File: src/rtl/dispatch_pkg.sv
// Shared definitions for the decode-to-dispatch interface.
// Latency: n/a (types, constants and pure functions only).
// Backpressure: n/a.
//
// Contents: ENT_W, the bit position of every field in a packed decoded
// instruction, the dec_inst_t struct and pack/unpack helpers between
// the flat ENT_W vector and the struct.
package dispatch_pkg;

  localparam int ENT_W = 64;

  // Single-bit flags
  localparam int NOP_BIT  = 63;
  localparam int MWEN_BIT = 62;
  localparam int FWEN_BIT = 61;
  localparam int IWEN_BIT = 60;

  // Multi-bit fields
  localparam int OPC_HI  = 59;
  localparam int OPC_LO  = 54;
  localparam int DOPC_HI = 53;
  localparam int DOPC_LO = 51;
  localparam int REL_HI  = 50;
  localparam int REL_LO  = 47;
  localparam int OPA_HI  = 46;
  localparam int OPA_LO  = 42;
  localparam int OPB_HI  = 41;
  localparam int OPB_LO  = 37;
  localparam int DEST_HI = 36;
  localparam int DEST_LO = 32;
  localparam int PC_HI   = 31;
  localparam int PC_LO   = 0;

  // Field order matches the flat layout, MSB first.
  typedef struct packed {
    logic        i_nop;
    logic        mem_wen;
    logic        float_reg_wen;
    logic        int_reg_wen;
    logic [5:0]  opcode;
    logic [2:0]  detail_opcode;
    logic [3:0]  reg_relation;
    logic [4:0]  operand_a;
    logic [4:0]  operand_b;
    logic [4:0]  dest_reg;
    logic [31:0] pc;
  } dec_inst_t;

  function automatic dec_inst_t unpack_entry(input logic [ENT_W-1:0] e);
    dec_inst_t d;
    d.i_nop         = e[NOP_BIT];
    d.mem_wen       = e[MWEN_BIT];
    d.float_reg_wen = e[FWEN_BIT];
    d.int_reg_wen   = e[IWEN_BIT];
    d.opcode        = e[OPC_HI:OPC_LO];
    d.detail_opcode = e[DOPC_HI:DOPC_LO];
    d.reg_relation  = e[REL_HI:REL_LO];
    d.operand_a     = e[OPA_HI:OPA_LO];
    d.operand_b     = e[OPB_HI:OPB_LO];
    d.dest_reg      = e[DEST_HI:DEST_LO];
    d.pc            = e[PC_HI:PC_LO];
    return d;
  endfunction

  function automatic logic [ENT_W-1:0] pack_entry(input dec_inst_t d);
    logic [ENT_W-1:0] e;
    e                  = '0;
    e[NOP_BIT]         = d.i_nop;
    e[MWEN_BIT]        = d.mem_wen;
    e[FWEN_BIT]        = d.float_reg_wen;
    e[IWEN_BIT]        = d.int_reg_wen;
    e[OPC_HI:OPC_LO]   = d.opcode;
    e[DOPC_HI:DOPC_LO] = d.detail_opcode;
    e[REL_HI:REL_LO]   = d.reg_relation;
    e[OPA_HI:OPA_LO]   = d.operand_a;
    e[OPB_HI:OPB_LO]   = d.operand_b;
    e[DEST_HI:DEST_LO] = d.dest_reg;
    e[PC_HI:PC_LO]     = d.pc;
    return e;
  endfunction

endpackage

File: src/rtl/dq_ptr_ctrl.sv
// Pointer/occupancy bookkeeping for the decode queue circular buffer.
// Latency: pointers and count update one cycle after push_n/pop_n.
// Backpressure: in_ready from registered count only (room for two entries).
//
// Ports: clk, rst_n (async active-low), flush (sync clear),
//        push_n/pop_n (entries written to / read from storage, 0..2),
//        rd_ptr, wr_ptr (modulo DEPTH), count (occupancy), in_ready.
module dq_ptr_ctrl #(
  parameter int DEPTH = 8,
  parameter int PTR_W = $clog2(DEPTH)
) (
  input  logic             clk,
  input  logic             rst_n,
  input  logic             flush,
  input  logic [1:0]       push_n,
  input  logic [1:0]       pop_n,
  output logic [PTR_W-1:0] rd_ptr,
  output logic [PTR_W-1:0] wr_ptr,
  output logic [PTR_W:0]   count,
  output logic             in_ready
);

  localparam logic [PTR_W:0] RDY_MAX = (PTR_W+1)'(DEPTH - 2);
  localparam logic [PTR_W:0] CNT_MAX = (PTR_W+1)'(DEPTH);

  // Pointers are PTR_W bits wide, so wrap modulo DEPTH is free.
  always_ff @(posedge clk or negedge rst_n) begin
    if (!rst_n) begin
      rd_ptr <= '0;
      wr_ptr <= '0;
      count  <= '0;
    end else if (flush) begin
      rd_ptr <= '0;
      wr_ptr <= '0;
      count  <= '0;
    end else begin
      rd_ptr <= rd_ptr + PTR_W'(pop_n);
      wr_ptr <= wr_ptr + PTR_W'(push_n);
      count  <= count + (PTR_W+1)'(push_n) - (PTR_W+1)'(pop_n);
    end
  end

  // Only a pair-sized gap admits a push, so decode never has to split a pair.
  assign in_ready = (count <= RDY_MAX);

  a_count_bound: assert property (@(posedge clk) disable iff (!rst_n) count <= CNT_MAX)
    else $error("dq_ptr_ctrl: occupancy above DEPTH");

endmodule

File: src/rtl/decode_queue.sv
// Dual-issue decoded-instruction queue between decode and dispatch, program order kept.
// Latency: 1 cycle push-to-output (0 cycles from an empty queue when DQ_BYPASS_EN is defined).
// Backpressure: in_ready low unless two free entries exist; dispatch pops 0..2 via dspch_take.
//
// Ports: clk, rst_n (async active-low), flush (sync, highest priority),
//        in_valid1/in_valid2/in_entry1/in_entry2/in_ready (decode side),
//        out_valid1_dspch/out_valid2_dspch/ent1_dspch/ent2_dspch/dspch_take (dispatch side),
//        count (occupancy of stored entries).
// Optional: DQ_BYPASS_EN - empty-queue combinational bypass from decode to dispatch.
module decode_queue
  import dispatch_pkg::*;
#(
  parameter int DEPTH = 8,
  parameter int PTR_W = $clog2(DEPTH)
) (
  input  logic             clk,
  input  logic             rst_n,
  input  logic             flush,
  input  logic             in_valid1,
  input  logic             in_valid2,
  input  logic [ENT_W-1:0] in_entry1,
  input  logic [ENT_W-1:0] in_entry2,
  output logic             in_ready,
  output logic             out_valid1_dspch,
  output logic             out_valid2_dspch,
  output logic [ENT_W-1:0] ent1_dspch,
  output logic [ENT_W-1:0] ent2_dspch,
  input  logic [1:0]       dspch_take,
  output logic [PTR_W:0]   count
);

  localparam logic [PTR_W-1:0] PTR_ONE = PTR_W'(1);
  localparam logic [PTR_W:0]   CNT_ONE = (PTR_W+1)'(1);
  localparam logic [PTR_W:0]   CNT_TWO = (PTR_W+1)'(2);

  dec_inst_t        mem [DEPTH];
  logic [PTR_W-1:0] rd_ptr;
  logic [PTR_W-1:0] wr_ptr;
  logic [PTR_W-1:0] rd_ptr_nx1;
  logic [PTR_W-1:0] wr_ptr_nx1;

  logic             push_ok;
  logic [1:0]       n_in;
  logic [1:0]       avail;
  logic [1:0]       take_cl;
  logic [1:0]       store_n;
  logic [1:0]       pop_n;
  logic             skip_first;
  logic [ENT_W-1:0] wr_dat0;
  logic             q_vld1;
  logic             q_vld2;
`ifdef DQ_BYPASS_EN
  logic             byp;
`endif

  assign rd_ptr_nx1 = rd_ptr + PTR_ONE;
  assign wr_ptr_nx1 = wr_ptr + PTR_ONE;
  assign q_vld1     = (count >= CNT_ONE);
  assign q_vld2     = (count >= CNT_TWO);

  always_comb begin
    push_ok    = in_ready & in_valid1 & ~flush;
    n_in       = push_ok ? (in_valid2 ? 2'd2 : 2'd1) : 2'd0;
    // At most the two presented slots can be taken.
    avail      = q_vld2 ? 2'd2 : count[1:0];
    store_n    = n_in;
    skip_first = 1'b0;
`ifdef DQ_BYPASS_EN
    byp = (count == '0) & ~flush;
    if (byp) begin
      avail = n_in;
    end
`endif
    // An over-sized take (including 3) is trimmed to what is actually on offer.
    take_cl = (dspch_take > avail) ? avail : dspch_take;
    pop_n   = take_cl;
`ifdef DQ_BYPASS_EN
    // Bypassed entries consumed this cycle never touch storage; storage is empty.
    if (byp) begin
      pop_n      = 2'd0;
      store_n    = n_in - take_cl;
      skip_first = (take_cl == 2'd1);
    end
`endif
    wr_dat0 = skip_first ? in_entry2 : in_entry1;
  end

  // Storage is deliberately not reset; validity comes from count alone.
  always_ff @(posedge clk) begin
    if (store_n != 2'd0) begin
      mem[wr_ptr] <= unpack_entry(wr_dat0);
    end
    if (store_n == 2'd2) begin
      mem[wr_ptr_nx1] <= unpack_entry(in_entry2);
    end
  end

  always_comb begin
    out_valid1_dspch = q_vld1;
    out_valid2_dspch = q_vld2;
    // Zero the slots when empty so reset shows clean outputs despite unreset storage.
    ent1_dspch       = q_vld1 ? pack_entry(mem[rd_ptr])     : '0;
    ent2_dspch       = q_vld2 ? pack_entry(mem[rd_ptr_nx1]) : '0;
`ifdef DQ_BYPASS_EN
    if (byp) begin
      out_valid1_dspch = in_valid1;
      out_valid2_dspch = in_valid1 & in_valid2;
      ent1_dspch       = in_entry1;
      ent2_dspch       = in_entry2;
    end
`endif
  end

  dq_ptr_ctrl #(
    .DEPTH (DEPTH),
    .PTR_W (PTR_W)
  ) u_ptr_ctrl (
    .clk      (clk),
    .rst_n    (rst_n),
    .flush    (flush),
    .push_n   (store_n),
    .pop_n    (pop_n),
    .rd_ptr   (rd_ptr),
    .wr_ptr   (wr_ptr),
    .count    (count),
    .in_ready (in_ready)
  );

  a_v2_needs_v1: assert property (@(posedge clk) disable iff (!rst_n) !(in_valid2 && !in_valid1))
    else $error("decode_queue: in_valid2 without in_valid1");

  a_take_legal: assert property (@(posedge clk) disable iff (!rst_n || flush) dspch_take <= avail)
    else $error("decode_queue: dspch_take exceeds available entries");

endmodule

File: config.mk
export PLATFORM = ihp-sg13g2
export DESIGN_NAME = decode_queue
export DESIGN_NICKNAME = d
export VERILOG_FILES = /design/src/rtl/dispatch_pkg.sv /design/src/rtl/dq_ptr_ctrl.sv /design/src/rtl/decode_queue.sv
export SDC_FILE = /design/constraint.sdc
export NUM_CORES = 1
export LEC_CHECK = 0
export BUFFER_PORTS_ARGS = -buffer_cell sg13g2_buf_2
export CAP_MARGIN = 5
export CORE_MARGIN = 20
export CORE_UTILIZATION = 30
export CTS_CLUSTER_SIZE = 8
export DETAILED_ROUTE_END_ITERATION = 7
export PLACE_DENSITY_LB_ADDON = 0.15
export SYNTH_ARGS = -nofsm -noshare
export SYNTH_HDL_FRONTEND = slang
export SYNTH_SLANG_ARGS = --single-unit
File: constraint.sdc
create_clock -name clk -period 2.5 [get_ports clk]
set_input_delay 0.125 -clock clk [delete_from_list [all_inputs] [get_ports clk]]
set_output_delay 0.125 -clock clk [all_outputs]
set_load 0.03 [all_outputs]
# Word-level counts from Yosys, hierarchy flattened
# Memories as Yosys holds them, arrays and structs flattened.
# Index checks and enable logic that the tools add are counted.
# classes
order_cmp,4
bitwise,3
add_sub_neg,6
n_mux,13
eq_ne,1
reduce_logical,1
# op_table
operator,count
$mux W64,2
$mux W2,4
$add A3 B1 Y3 const B,2
$add A3 B2 Y3,2
$mux W3,2
$add A4 B2 Y4,1
$ge A4 B1 Y1 const B,1
$ge A4 B2 Y1 const B,1
$le A4 B3 Y1 const B,1
$mux W1,4
$mux W4,1
$sub A4 B2 Y4,1
$and A1 B1 Y1,2
$eq A2 B2 Y1 const B,1
$gt A2 B2 Y1,1
$reduce_bool A2 Y1,1
$not A1 Y1,1
# totals
mem_count,1
output_inout_bits,135
ram_bits,512
ff_bits,10
wordCells,32
inputBits,135
# memory_table
memory,depth,width,rd,rd_clocked_by_memory_dff,write_ports,line,text
mem,8,64,2,0,2,decode_queue.sv:36,dec_inst_t mem [DEPTH];

# Logic depth before layout (Yosys ltp)
# Gate-level depths: netlist of the first run.
# depth
ltp_word,7
ltp_mapped,10
depth_no_buf,6

# Hierarchy
# From an unflattened synthesis of the first run, not the netlist that was laid out.
# unflattened
cells_unflattened,3765
hier_area_um2,63528.2
# by_module_without_submodules
module,seq_area_each_um2,instances,area_each_um2,cells_per_inst
decode_queue,25082.3,1,62474.1,3700
dq_ptr_ctrl,489.9,1,1054.2,65

# Least setup slack after synthesis of the first run
# Ideal clock, no wire load.
# synth_path
kind,reg2out
start,reg u_ptr_ctrl.rd_ptr[0]
end,out ent1_dspch[21]
required_ps,2375
setup_slack_ps,1062
t_arrival_ps,1313
path_stages_with_launch,6
cell_sequence,dfrbpq_1 -> buf_2 -> buf_2 -> buf_1 -> mux4_1 -> nor2_1
# synth_via
elab_chain_cells,2
# synth_rtl
item,line,text
"start, declared",dq_ptr_ctrl.sv:17,"output logic [PTR_W-1:0] rd_ptr,"
"start signal, assigned",dq_ptr_ctrl.sv:37,rd_ptr <= rd_ptr + PTR_W'(pop_n);
$mem_v2 Z8 W64,-,
$mux W64,decode_queue.sv:102,ent1_dspch = q_vld1 ? pack_entry(mem[rd_ptr]) : '0;
"end, declared",decode_queue.sv:26,"output logic [ENT_W-1:0] ent1_dspch,"
# Every way passes these cells.

# Worst setup path after layout of the first run
# layout_path
start,reg u_ptr_ctrl.rd_ptr[1]
end,out ent2_dspch[54]
# layout_via
elab_chain_cells,3
# layout_rtl
item,line,text
$add A3 B1 Y3,decode_queue.sv:56,assign rd_ptr_nx1 = rd_ptr + PTR_ONE;
$mem_v2 Z8 W64,-,
$mux W64,decode_queue.sv:103,ent2_dspch = q_vld2 ? pack_entry(mem[rd_ptr_nx1]) : '0;
"end, declared",decode_queue.sv:27,"output logic [ENT_W-1:0] ent2_dspch,"
# Every way passes these cells.

==> results of run 1 <==
power by group through the flow:
| stage | Combinational (uW) | Clock, uW | Sequential (uW) |
|---|---|---|---|
| final | 10800 | 8570 | 13900 |
| after global routing | 11700 | 9000 | 14000 |
| after CTS | 10900 | 8670 | 13900 |
| after detailed placement | 10600 | 0 | 14000 |
| after global placement | 10600 | 0 | 14000 |
| after floorplan | 7600 | 0 | 13800 |
worst min-delay path: cells and delay by family:
family                 cells  cell delay (ps)
AND/OR/NAND/NOR            1               50
AO/OA/AOI/OAI              1               80
buffers and inverters      1              120
what timing repair did:
| action | CTS | global route |
|---|---|---|
| hold endpoints to repair | 393 | 0 |
| resized for setup | 0 | 7 |
| setup buffers | 2 | 0 |
| hold buffers | 172 | 0 |
| setup endpoints to repair | 23 | 7 |
| pin swaps | 0 | 0 |
cells in the final DEF (no fill, tap or decap), types with 5 or more instances in the layout:
| cell | synthesis | final |
|---|---|---|
| sg13g2_nand2_1 | 292 | 291 |
| sg13g2_dlygate4sd3_1 | 0 | 172 |
| sg13g2_nor3_1 | 6 | 6 |
| sg13g2_nand2b_1 | 28 | 28 |
| sg13g2_mux2_1 | 223 | 223 |
| sg13g2_a22oi_1 | 514 | 514 |
| sg13g2_buf_16 | 14 | 98 |
| sg13g2_buf_1 | 91 | 351 |
| sg13g2_nor3_2 | 9 | 9 |
| sg13g2_buf_2 | 160 | 333 |
| sg13g2_a21oi_1 | 133 | 132 |
| sg13g2_nor2_1 | 229 | 229 |
| sg13g2_dfrbpq_1 | 522 | 520 |
| sg13g2_and2_1 | 9 | 9 |
| sg13g2_inv_1 | 393 | 393 |
| sg13g2_tiehi | 1 | 512 |
| sg13g2_buf_4 | 84 | 5 |
| sg13g2_mux4_1 | 143 | 143 |
| sg13g2_buf_8 | 71 | 14 |
| sg13g2_o21ai_1 | 400 | 400 |
registers in the layout, summed over array words and instances (netlist names):
name / count
u_ptr_ctrl.wr_ptr: 3
mem: 512
u_ptr_ctrl.rd_ptr: 3
u_ptr_ctrl.count: 4
metal layers:
metal / global-route usage / share of wire / vias to the layer above
Metal5: 0 / 0.00016 / -
Metal4: 0.000757 / 0.019 / 10
Metal3: 0.164 / 0.49 / 415
Metal2: 0.209 / 0.49 / 12600
Metal1: - / - / 13900
final cells by class:
cell class	instances	area, sq um	area share
tie	512	3720	0.0535
timing repair buffer	875	8780	0.126
clock buffer	98	4450	0.0640
inverter	394	2150	0.0309
sequential	522	25600	0.368
multi-input combinational	2023	24700	0.356
kinds of logic after synthesis:
family,share of synthesized area
other,0.000125
AOI/OAI and AO/OA,0.180
xor gates and xnor gates,0.00175
DFF,0.440
and+or+nand+nor,0.0800
buffers and inverters,0.134
muxes,0.163
path summary, 6_finish.rpt:
kind / startpoint / endpoint / cells past startpoint
max in group asynchronous: rst_n / u_ptr_ctrl.wr_ptr[2] / 3
hold reg to reg: mem[1][51] / mem[1][51] / 2
hold / removal: in_entry2[26] / mem[3][26] / 3
min in group asynchronous: rst_n / u_ptr_ctrl.count[1] / 2
setup / recovery: u_ptr_ctrl.rd_ptr[1] / ent2_dspch[54] / 9
setup reg to reg: u_ptr_ctrl.count[0] / mem[7][44] / 8
metrics by stage:
stage / total power (uW) / cell area (sq um) / hold slack (ps) / util / worst slack (ps)
after detailed placement: 24500 / 62100 / 295 / 0.325 / 343
after CTS: 33500 / 69400 / 0.121 / 0.363 / 24.1
final: 33300 / 69400 / 73.8 / 0.363 / 255
after floorplan: 21400 / 61800 / 222 / - / 1060
after global placement: 24600 / 62100 / 294 / 0.325 / 404
after global routing: 34700 / 69400 / 13.1 / 0.363 / 10.6
==> summary by stage, run 1 <==
Status
The flow ran to the end, but the final reports show violations. The final reports fail on fanout limit.

Routing
After detailed routing, the average wire length per cell comes to 37.9 um. For this block, the initial DRC count from the detailed router was 1,385. The sum of routed wire length over all layers is 167,000 um. The length of routed Metal4 wiring is 3250 um.

The count of antenna-violating nets left after detailed routing is 0. The average via count per standard cell is 6.10. The length of the first detailed-routing pass in iterations is 5.

After detailed routing, the Metal3 layer carries 81,300 um of wire. The length of routed wiring on Metal2 is between 80,000 and 90,000 um. After detailed routing, the number of remaining DRC violations is 0. The via count is 27,000.

Finish
Counting the fill cells in the layout gives 12,300. Once layout is complete, the cells apart from fillers number ~4,400. The antenna diode count is 0. The final layout contains 4,546 nets. Of the cells placed in the final design, the portion with a size suffix greater than 1 is 0.107. The growth of design area from synthesis to finish is 19.5%.

Global route
For this run, the total global-route usage over all layers was measured as 0.0926. For this run the aggregate overflow at the end of global routing stands at 0. Entering global routing, the biggest net connects 17 pins. The global-route wire length before repair is 238,000 um.

The number of antenna violations at the first check in global routing is 0. The via count of the first global-routing pass is 28,600.

Pwr
The power density over the cells is ~480 mW/mm^2. Cell internal power was estimated by the tool at 24,100 uW. The fraction of power consumed by sequential logic is 0.418. Summed over all nets, the switching power comes to about 9000 uW.

The portion of total power attributed to the clock network is 0.258. The highest ir drop seen on vdd is 0.0173 V. Of the total power, the share spent switching nets is 0.274. In this run the static leakage power is 7.98 uW. The share of total power dissipated in combinational logic is 0.324.

Worst setup path
The required time of the critical path is 2380 ps. Across all register-to-register paths, the minimum setup slack is 330 ps. The category of the most critical setup path is reg -> out.

For the worst setup path, the data arrival time is 2120 ps. The worst setup path is launched from a register. The most numerous cell on the critical path is sg13g2_buf_2.

For this design, the slowest cell found on the critical path is sg13g2_dfrbpq_1. The signal on the critical path passes through buf_8, buf_2, buf_2, buf_1, buf_1, mux2_1, mux4_1, nor2_1, buf_2. The critical path contains buffers and inverters numbering 6 combined. The kind of cell adding the most delay to the critical path is buffers and inverters. The nature of the critical path endpoint is an output port. The largest single stage delay on the critical path is 260 ps.

Along the worst path, the maximum fanout reaches 8.

Die
The area of the placeable core is approximately 0.19 sq mm. The initial utilization of the core area, before any placement, comes to 0.304. The count of inserted tapcells is 0. The die footprint is 0.230 sq mm. The I/O pin total is 270. The initialized floorplan defines ~120 standard-cell rows.

The floorplan die width is 480 um. In this run the vertical extent of the chip is 480 um.

STA
The worst setup skew after layout is 13.9 ps. In the finished design, the share of the clock period the worst path needs comes to 0.898. The final-report hold violation count is 0.

Static timing analysis puts the maximum clock frequency at 445 MHz. Headroom to the max-slew limit came out at 0.821. Setup repair after global routing left no endpoint under its margin. Subtracting the final worst setup slack from the clock period gives about 2200 ps. Summed over all failing endpoints, the final setup total negative slack is 0 ps. The total count of max-transition violations in the final report is 0. The number of max-fanout violations in the final report is 1. At the pin with the least slew margin, the transition time is 450 ps. The final number of setup-violating endpoints is 0.

Logic synthesis
The fraction of post-synthesis cell area in the top cell type by area is 0.440. The mean instance size in the synthesized netlist is 17.3 sq um. Among all cell types in the netlist, the one instantiated most often is sg13g2_dfrbpq_1.

Yosys attributes the largest share of cell area to sg13g2_dfrbpq_1 44%, sg13g2_a22oi_1 9.6%, sg13g2_mux4_1 9.4%. Counting instances in the post-synthesis netlist gives the leading cell types as 522 x sg13g2_dfrbpq_1, 514 x sg13g2_a22oi_1, 400 x sg13g2_o21ai_1. The most used flip-flop cell after synthesis is sg13g2_dfrbpq_1. Counting flops and latches in the post-synthesis netlist gives 522. The combined area of all synthesized cells is 0.0581 sq mm. For this run, the number of Yosys warnings is 1.

The synthesized design spends more area on one cell type than any other, namely sg13g2_dfrbpq_1. The unique cell type count in the Yosys netlist is 34. The synthesized instance count is around 3,400. The share of the Yosys chip area taken by registers is 0.440.

Clock tree
TritonCTS built the clock tree. The number of CTS-inserted buffers is 83. The clock sink count is 522. The H-tree was split into 4 levels. The source-to-sink clock delay at the later pin of the worst-skew pair is about 350 ps. In this run the deepest clock path goes through 3 buffers. Clock-pin slew was measured on the worst setup and hold paths at 30 ps.

In this run the clock root is driven by a sg13g2_buf_16.

Flow run
Max-cap violations in this run came to 0.

Placement
The final weighted congestion in routability-driven placement is 0.494. The number of port buffers is 269. The half-perimeter wire length after detailed placement is 129,000 um. The post-placement cell count is 4,152.

Hold path
The worst hold path belongs to the class in -> reg.
(Power assumes the default switching activity.)
==> inputs of run 2 (changes only) <==
--- a/config.mk
+++ b/config.mk
@@ -11,7 +11,6 @@
 export CORE_UTILIZATION = 30
 export CTS_CLUSTER_SIZE = 8
 export DETAILED_ROUTE_END_ITERATION = 7
-export PLACE_DENSITY_LB_ADDON = 0.15
 export SYNTH_ARGS = -nofsm -noshare
 export SYNTH_HDL_FRONTEND = slang
 export SYNTH_SLANG_ARGS = --single-unit
==> constraint.sdc (replaced) <==
create_clock -name clk -period 2.5 [get_ports clk]
set_input_delay 0.125 -clock clk [delete_from_list [all_inputs] [get_ports clk]]
set_output_delay 0.125 -clock clk [all_outputs]
set_load 0.02 [all_outputs]
==> run 2 against run 1 <==
Against the previous run:
- the run still ends with fanout limit unresolved
- design area shrank 0.62%
- cell count shrank 0.36%
- utilization is 0.22 points lower
- critical path type is now reg -> reg
- critical endpoint is now mem[3][14]
- largest cell class unchanged
- largest power group unchanged
- highest routed layer unchanged
==> summary by stage, run 2 (synthesis results as in run 1) <==
Routing
The total length of routed Metal3 wires is 69,900 um (-14%). The via count came to 27,600 (+2.5%). The average via count per standard cell is 6.27 (+2.8%).

The length of routed wiring on Metal2 came to 75,900 um (-8.4%). The length of the first detailed-routing pass in iterations came to 6 (+1). The count of antenna-violating nets left after detailed routing is 0 (unchanged). The mean routed wirelength per cell is 34.8 um (-8.2%).

The sum of routed wire length over all layers is 153,000 um (-8.5%). The length of routed Metal4 wiring is 7110 um (+120%). The number of remaining DRC errors is 0 (unchanged).

The violation count after the first detailed-routing iteration was 1,563 (+13%).

Placement
The final weighted congestion in routability-driven placement is 0.501 (+1.5%). The half-perimeter wire length after detailed placement is 118,000 um (-8.3%). The number of port buffers is 269 (unchanged).

The placed cell area is 0.0620 sq mm (-0.24%). The setup slack at placement was 476 ps (+133 ps).

STA
The upper clock frequency limit was 447 MHz (+0.37%). The total count of max-transition violations in the final report is 0 (unchanged). The minimum clock period after layout is 2240 ps (-8.28 ps). Setup repair after global routing left no endpoint under its margin. The total negative setup slack is 0 ps (unchanged). The number of max-fanout violations in the final report is 1 (unchanged). The post-route worst hold slack is 75.9 ps (+2.17 ps). The normalized max-slew margin is 0.795 (-0.0256). The portion of the clock cycle consumed by the worst path in the final layout is 0.895 (-0.00331). The final number of setup-violating endpoints is 0 (unchanged). The worst-margin pin slew came to 514 ps (+64.2 ps).

The final-report hold violation count is 0 (unchanged). The final worst slack is 264 ps (+8.28 ps). The worst setup skew after layout is 8.80 ps (-5.13 ps).

Die
The die footprint is 0.230 sq mm (unchanged). The initial cell density of the core is 0.304 (unchanged). The row count came to 115 (unchanged).

The count of inserted tapcells is 0 (unchanged). The height of the chip is 480 um (unchanged). The I/O pin total is 270 (unchanged). The floorplan die width was 480 um (unchanged).

The area of the placeable core was 0.191 sq mm (unchanged).

Finish
The flip-flop count of the largest register, all copies and words added is 512 (unchanged). The growth of design area from synthesis to finish is 18.7%. In the layout the commonest cells are 521 x sg13g2_dfrbpq_1, 514 x sg13g2_a22oi_1, 512 x sg13g2_tiehi.

The largest registers in the layout are mem (512), u_ptr_ctrl.count (4). The share of post-route cells with drive strength above 1 was 0.101 (-0.00551). The most common library cell in the layout ignoring fill and taps is sg13g2_dfrbpq_1. The number of fillers in the final layout came to 12,000 (-2.1%).

The number of nets in the finished design is 4,529 (-0.37%). The largest register by flop count is mem. The storage element area is 0.0256 sq mm (about the same).

The antenna diode count was 0 (unchanged). The post-route cell area came to 0.0690 sq mm (-0.62%). The area of combinational cells with multiple inputs is 0.0247 sq mm (about the same).

Flow run
The number of max-cap violations is 0 (unchanged).

Global route
The global-route wire length before repair is 223,000 um (-6.2%). The global router's overall resource usage came to 0.0842 (-0.00836). The maximum number of pins on one net before global-route repair is 17 (unchanged). The number of antenna violations at the first check in global routing is 2 (+2).

The via count of the first global-routing pass is 28,200 (-1.5%). The residual overflow from global routing is 0 (unchanged).

Worst setup path
The startpoint of the worst register-to-register path is u_ptr_ctrl.count[0]. The arrival time at the worst endpoint was 2460 ps (+340 ps). The origin of the worst setup path is u_ptr_ctrl.count[0].

The critical path startpoint category is a register. The critical path is of the reg -> reg type. The depth of the worst register-to-register path is 8 (unchanged).

The largest fanout on the critical path is 8 (unchanged). The nature of the critical path endpoint is a register. The required time of the critical path is 2720 ps (+340 ps).

Pwr
The highest ir drop seen on vdd was 0.00856 V (-51%). The power density over the cells came to 473 mW/mm^2 (-1.3%). The static leakage came to 8.05 uW (+0.93%).

Status
The final reports fail on fanout limit. The run finished, with violations left.

Clock tree
The number of levels in the clock H-tree is 4 (unchanged). The number of buffers on the longest clock path came to 3 (unchanged). The clock sink count came to 522 (unchanged). The number of CTS-inserted buffers is 83 (unchanged).

The root buffer cell is sg13g2_buf_16. The source-to-sink clock delay at the later pin of the worst-skew pair is 350 ps (about the same). The number of buffers inserted by post-CTS setup repair is 0 (-2). The clock transition at the register clock pins on the worst setup and hold paths after CTS is 20 ps (about the same). The TritonCTS clock tree is done.

Hold path
The origin of the worst min-delay path is in_entry2[59]. The number of cells traversed by the worst hold path is 3 (unchanged). The worst hold path belongs to the class in -> reg.
## run 2: report_power, final
group          switching (uW)  internal [uW]  total, uW
clock                    2800           5690       8500
combinational            5320           4900      10200
sequential                476          13400      13900
total                    8600          24000      32600
## run 2: through the flow
stage          power, uW  cells  utilization
3_5_place_dp       23900   4152        0.324
4_1_cts            32700   4407        0.361
6_report           32600   4408        0.361
2_1_floorplan      21000   3871            -
3_3_place_gp       23700   4152        0.324
5_1_grt            33900   4408        0.361
## run 2: layer usage
layer / part of all wire / vias to the layer above / track usage
Metal5: 0.0019 / - / 0.000411
Metal4: 0.046 / 12 / 0.00333
Metal2: 0.50 / 12900 / 0.198
Metal3: 0.46 / 907 / 0.140
Metal1: - / 13900 / -
## run 2: worst paths after layout
kind,to,slack [ps]
worst min register to register,mem[5][45],300
worst max-delay path,mem[3][14],260
worst max register to register,mem[3][14],260
min in group asynchronous,u_ptr_ctrl.count[2],390
worst min-delay path,mem[5][59],80
max in group asynchronous,u_ptr_ctrl.wr_ptr[2],1840
## run 2: final cells by class
cell class / instances / share of cell area
Sequential cell: 522 / 0.371
Multi-Input combinational cell: 2023 / 0.359
Timing Repair Buffer: 858 / 0.121
Clock buffer: 99 / 0.0645
Tie cell: 512 / 0.0539
Inverter: 394 / 0.0311
## run 2: worst max-delay path: stages, from the launching register on
cell                  delay (ps)
sg13g2_dfrbpq_1              220
sg13g2_and3_1                220
sg13g2_nor4_2                270
sg13g2_and2_1                300
sg13g2_buf_1                 290
sg13g2_buf_1                 290
sg13g2_nand2_1               100
sg13g2_nand2_1                40
sg13g2_dlygate4sd3_1         380
## run 2: repair_timing
action	CTS	global route
hold endpoints to repair	389	1
gates resized for setup	0	4
setup endpoints to repair	0	24
hold buffers	156	1
==> inputs of run 3 (changes only) <==
--- a/config.mk
+++ b/config.mk
@@ -11,6 +11,7 @@
 export CORE_UTILIZATION = 30
 export CTS_CLUSTER_SIZE = 8
 export DETAILED_ROUTE_END_ITERATION = 7
+export SLEW_MARGIN = 15
 export SYNTH_ARGS = -nofsm -noshare
 export SYNTH_HDL_FRONTEND = slang
 export SYNTH_SLANG_ARGS = --single-unit
==> constraint.sdc (replaced) <==
create_clock -name clk -period 2.5 [get_ports clk]
set_input_delay 0.5 -clock clk [delete_from_list [all_inputs] [get_ports clk]]
set_output_delay 0.5 -clock clk [all_outputs]
set_load 0.02 [all_outputs]
==> run 3 against run 2 <==
Against the previous run:
- the run still ends with fanout limit unresolved
- sequential power about the same
- utilization fell by 0.88 points
- first-iteration DRC count up 29%
- sequential share of layout area grew 0.92 points
- routed wire length increased by 0.31%
- design area decreased by 2.4%
- via count down 1.1%
- critical endpoint is now ent2_dspch[26]
==> summary by stage, run 3 (synthesis results as in run 1) <==
Finish
In the layout the commonest cells are 522 x sg13g2_dfrbpq_1, 514 x sg13g2_a22oi_1, 512 x sg13g2_tiehi. The library cell used most frequently in the layout, excluding fill and tap cells, is sg13g2_dfrbpq_1. The antenna diode count came to 0 (unchanged). The area growth from synthesis to layout is 15.8%. The largest register by flop count is mem. The flip-flop count of the largest register, all copies and words added is 512 (unchanged). The share of post-route cells with drive strength above 1 came to 0.128 (+0.0266). The number of fillers in the final layout is 12,200 (+1.0%). The number of nets in the finished design came to 4,417 (-2.5%). The largest registers in the layout are mem (512), u_ptr_ctrl.count (4).

Pwr
The cell-internal power is 23,900 uW (-0.31%). The switching power summed over all nets is 8560 uW (-0.41%). The portion of total power attributed to combinational logic came to 0.312 (about the same). The highest ir drop seen on vdd was 0.0132 V (+54%). The switching share of power came to 0.263 (about the same). The fraction of power consumed by sequential logic is 0.427 (about the same). The power density over the cells is 483 mW/mm^2 (+2.1%). The portion of total power attributed to the clock network came to 0.262 (+0.002). The static leakage is 8.12 uW (+0.83%).

STA
The final-report hold violation count is 0 (unchanged). The post-route worst hold slack is 301 ps (+225 ps). The total negative setup slack came to 0 ps (unchanged). The minimum clock period after layout is 2330 ps (+98.4 ps). The worst-margin pin slew is 438 ps (-75.6 ps). The portion of the clock cycle consumed by the worst path in the final layout is 0.934 (+0.0394).

The normalized max-slew margin came to 0.825 (+0.0301). The number of max-fanout violations in the final report is 1 (unchanged). The upper clock frequency limit was 428 MHz (-4.2%).

The total count of max-transition violations in the final report came to 0 (unchanged). Setup repair after global routing left no endpoint under its margin. The final number of setup-violating endpoints is 0 (unchanged). The worst setup skew after layout is 50.6 ps (+41.8 ps).

Global route
The via count of the first global-routing pass is 27,800 (-1.4%). The global router's overall resource usage is 0.0845 (+0.000323). The maximum number of pins on one net before global-route repair is 17 (unchanged). The number of antenna violations at the first check in global routing came to 1 (-1). The residual overflow from global routing was 0 (unchanged). The global-route wire length before repair came to 222,000 um (-0.52%).

Die
The initial cell density of the core is 0.304 (unchanged). The height of the chip came to 480 um (unchanged). The area of the placeable core is 0.191 sq mm (unchanged).

The count of inserted tapcells was 0 (unchanged). The floorplan die width is 480 um (unchanged). The I/O pin total is 270 (unchanged).

The row count was 115 (unchanged). The die footprint is 0.230 sq mm (unchanged).

Routing
The average via count per standard cell is 6.36 (+1.4%). The mean routed wirelength per cell is 35.8 um (+2.9%). The length of the first detailed-routing pass in iterations is 5 (-1). The count of antenna-violating nets left after detailed routing was 0 (unchanged). The number of remaining DRC errors was 0 (unchanged). The via count was 27,300 (-1.1%). The sum of routed wire length over all layers is 154,000 um (+0.31%). The violation count after the first detailed-routing iteration was 2,016 (+29%).

Hold path
The worst hold path belongs to the class reg -> reg. The origin of the worst min-delay path is mem[5][32]. The path with the worst hold slack has its endpoint at mem[5][32]. The number of cells traversed by the worst hold path came to 2 (-1).

Worst setup path
The arrival time at the worst endpoint was 1830 ps (-630 ps). The depth of the worst register-to-register path is 9 (+1). STA classifies the critical path endpoint as an output port. The worst register-to-register path begins at u_ptr_ctrl.count[3]. The worst register-to-register path ends at mem[4][32].

The setup path with the least slack is of type reg -> out. The worst setup path is launched from a register. The setup slack on the worst flop-to-flop path is 520 ps (+260 ps). The largest fanout on the critical path came to 8 (unchanged). The required time of the critical path was 2000 ps (-720 ps).

Clock tree
The number of CTS-inserted buffers came to 83 (unchanged). The source-to-sink clock delay at the later pin of the worst-skew pair is 380 ps (+30 ps). The root buffer cell chosen for the clock tree is sg13g2_buf_16. The clock sink count is 522 (unchanged). TritonCTS built the clock tree. The hold-fix buffer count after cts is 0 (-100%). The clock transition at the register clock pins on the worst setup and hold paths after CTS is 30 ps (about the same). The number of levels in the clock H-tree is 4 (unchanged). The number of buffers on the longest clock path is 3 (unchanged).

Status
The run finished, with violations left. The checks that failed: fanout limit.

Placement
The number of port buffers is 269 (unchanged). The half-perimeter wire length after detailed placement is 118,000 um (-0.15%). The final weighted congestion in routability-driven placement is 0.498 (-0.62%).

Flow run
The number of max-cap violations is 0 (unchanged).
run 3: changes by cell type in the layout (fill, tap and decap cells not counted), sizes merged:
cell         delta
buf            +44
inv             +1
dlygate4sd3   -157
run 3: worst max-delay path, cell delays in order, from the launching register on:
cell	delay (ps)
sg13g2_dfrbpq_1	200
sg13g2_buf_8	110
sg13g2_buf_8	100
sg13g2_buf_2	130
sg13g2_buf_4	150
sg13g2_buf_1	170
sg13g2_nor2_1	90
sg13g2_a21oi_1	160
sg13g2_mux4_1	240
sg13g2_nor2_1	40
sg13g2_buf_2	110
run 3: layer usage:
metal / GRT usage / wire, um / vias up
Metal1: - / - / 13600
Metal2: 0.198 / 75400 / 12800
Metal3: 0.141 / 70500 / 907
Metal5: 0.000440 / 301 / -
Metal4: 0.00442 / 7490 / 16
run 3: through the flow:
step	area, sq um	std cells	utilization	setup slack (ps)	total power (uW)
floorplan	61800	3871	-	746	21000
global placement	62700	4195	0.328	371	23800
detailed placement	62700	4195	0.328	337	23900
CTS	67100	4294	0.351	7.85	32500
global route	67300	4296	0.352	2.00	33800
finish	67300	4296	0.352	165	32500
run 3: worst max-delay path by stage:
| stage | from | endpoint | slack (ps) | depth (start not counted) |
|---|---|---|---|---|
| floorplan | u_ptr_ctrl.rd_ptr[0] | ent1_dspch[21] | 750 | 5 |
| global route | u_ptr_ctrl.rd_ptr[2] | ent2_dspch[57] | 2 | 7 |
| detailed placement | in_valid1 | mem[4][32] | 340 | 9 |
| global placement | in_valid1 | mem[4][50] | 370 | 9 |
| CTS | u_ptr_ctrl.rd_ptr[1] | ent2_dspch[24] | 8 | 9 |
| finish | u_ptr_ctrl.rd_ptr[1] | ent2_dspch[26] | 170 | 10 |
run 3: cell type report:
cell class,count,area [sq um],area share
multi-input cells,2023,24700,0.368
flip-flops and latches,522,25600,0.380
inverters,394,2150,0.0319
clock inverters,1,5.44,0.0000809
repair buffers,746,6680,0.0992
clock buffers,98,4450,0.0661
tie cells,512,3720,0.0552
run 3: repair_timing:
item	4_1_cts	5_1_grt
pin swaps	0	1
setup buffers	0	2
setup endpoints to repair	15	93
gates resized for setup	9	50
run 3: power groups by stage:
stage	Sequential, uW	Clock (uW)	Combinational [uW]
4_1_cts	13900	8560	10100
3_5_place_dp	13900	0	10000
6_report	13900	8520	10100
2_1_floorplan	13800	0	7250
3_3_place_gp	13900	0	9850
5_1_grt	14000	8900	11000
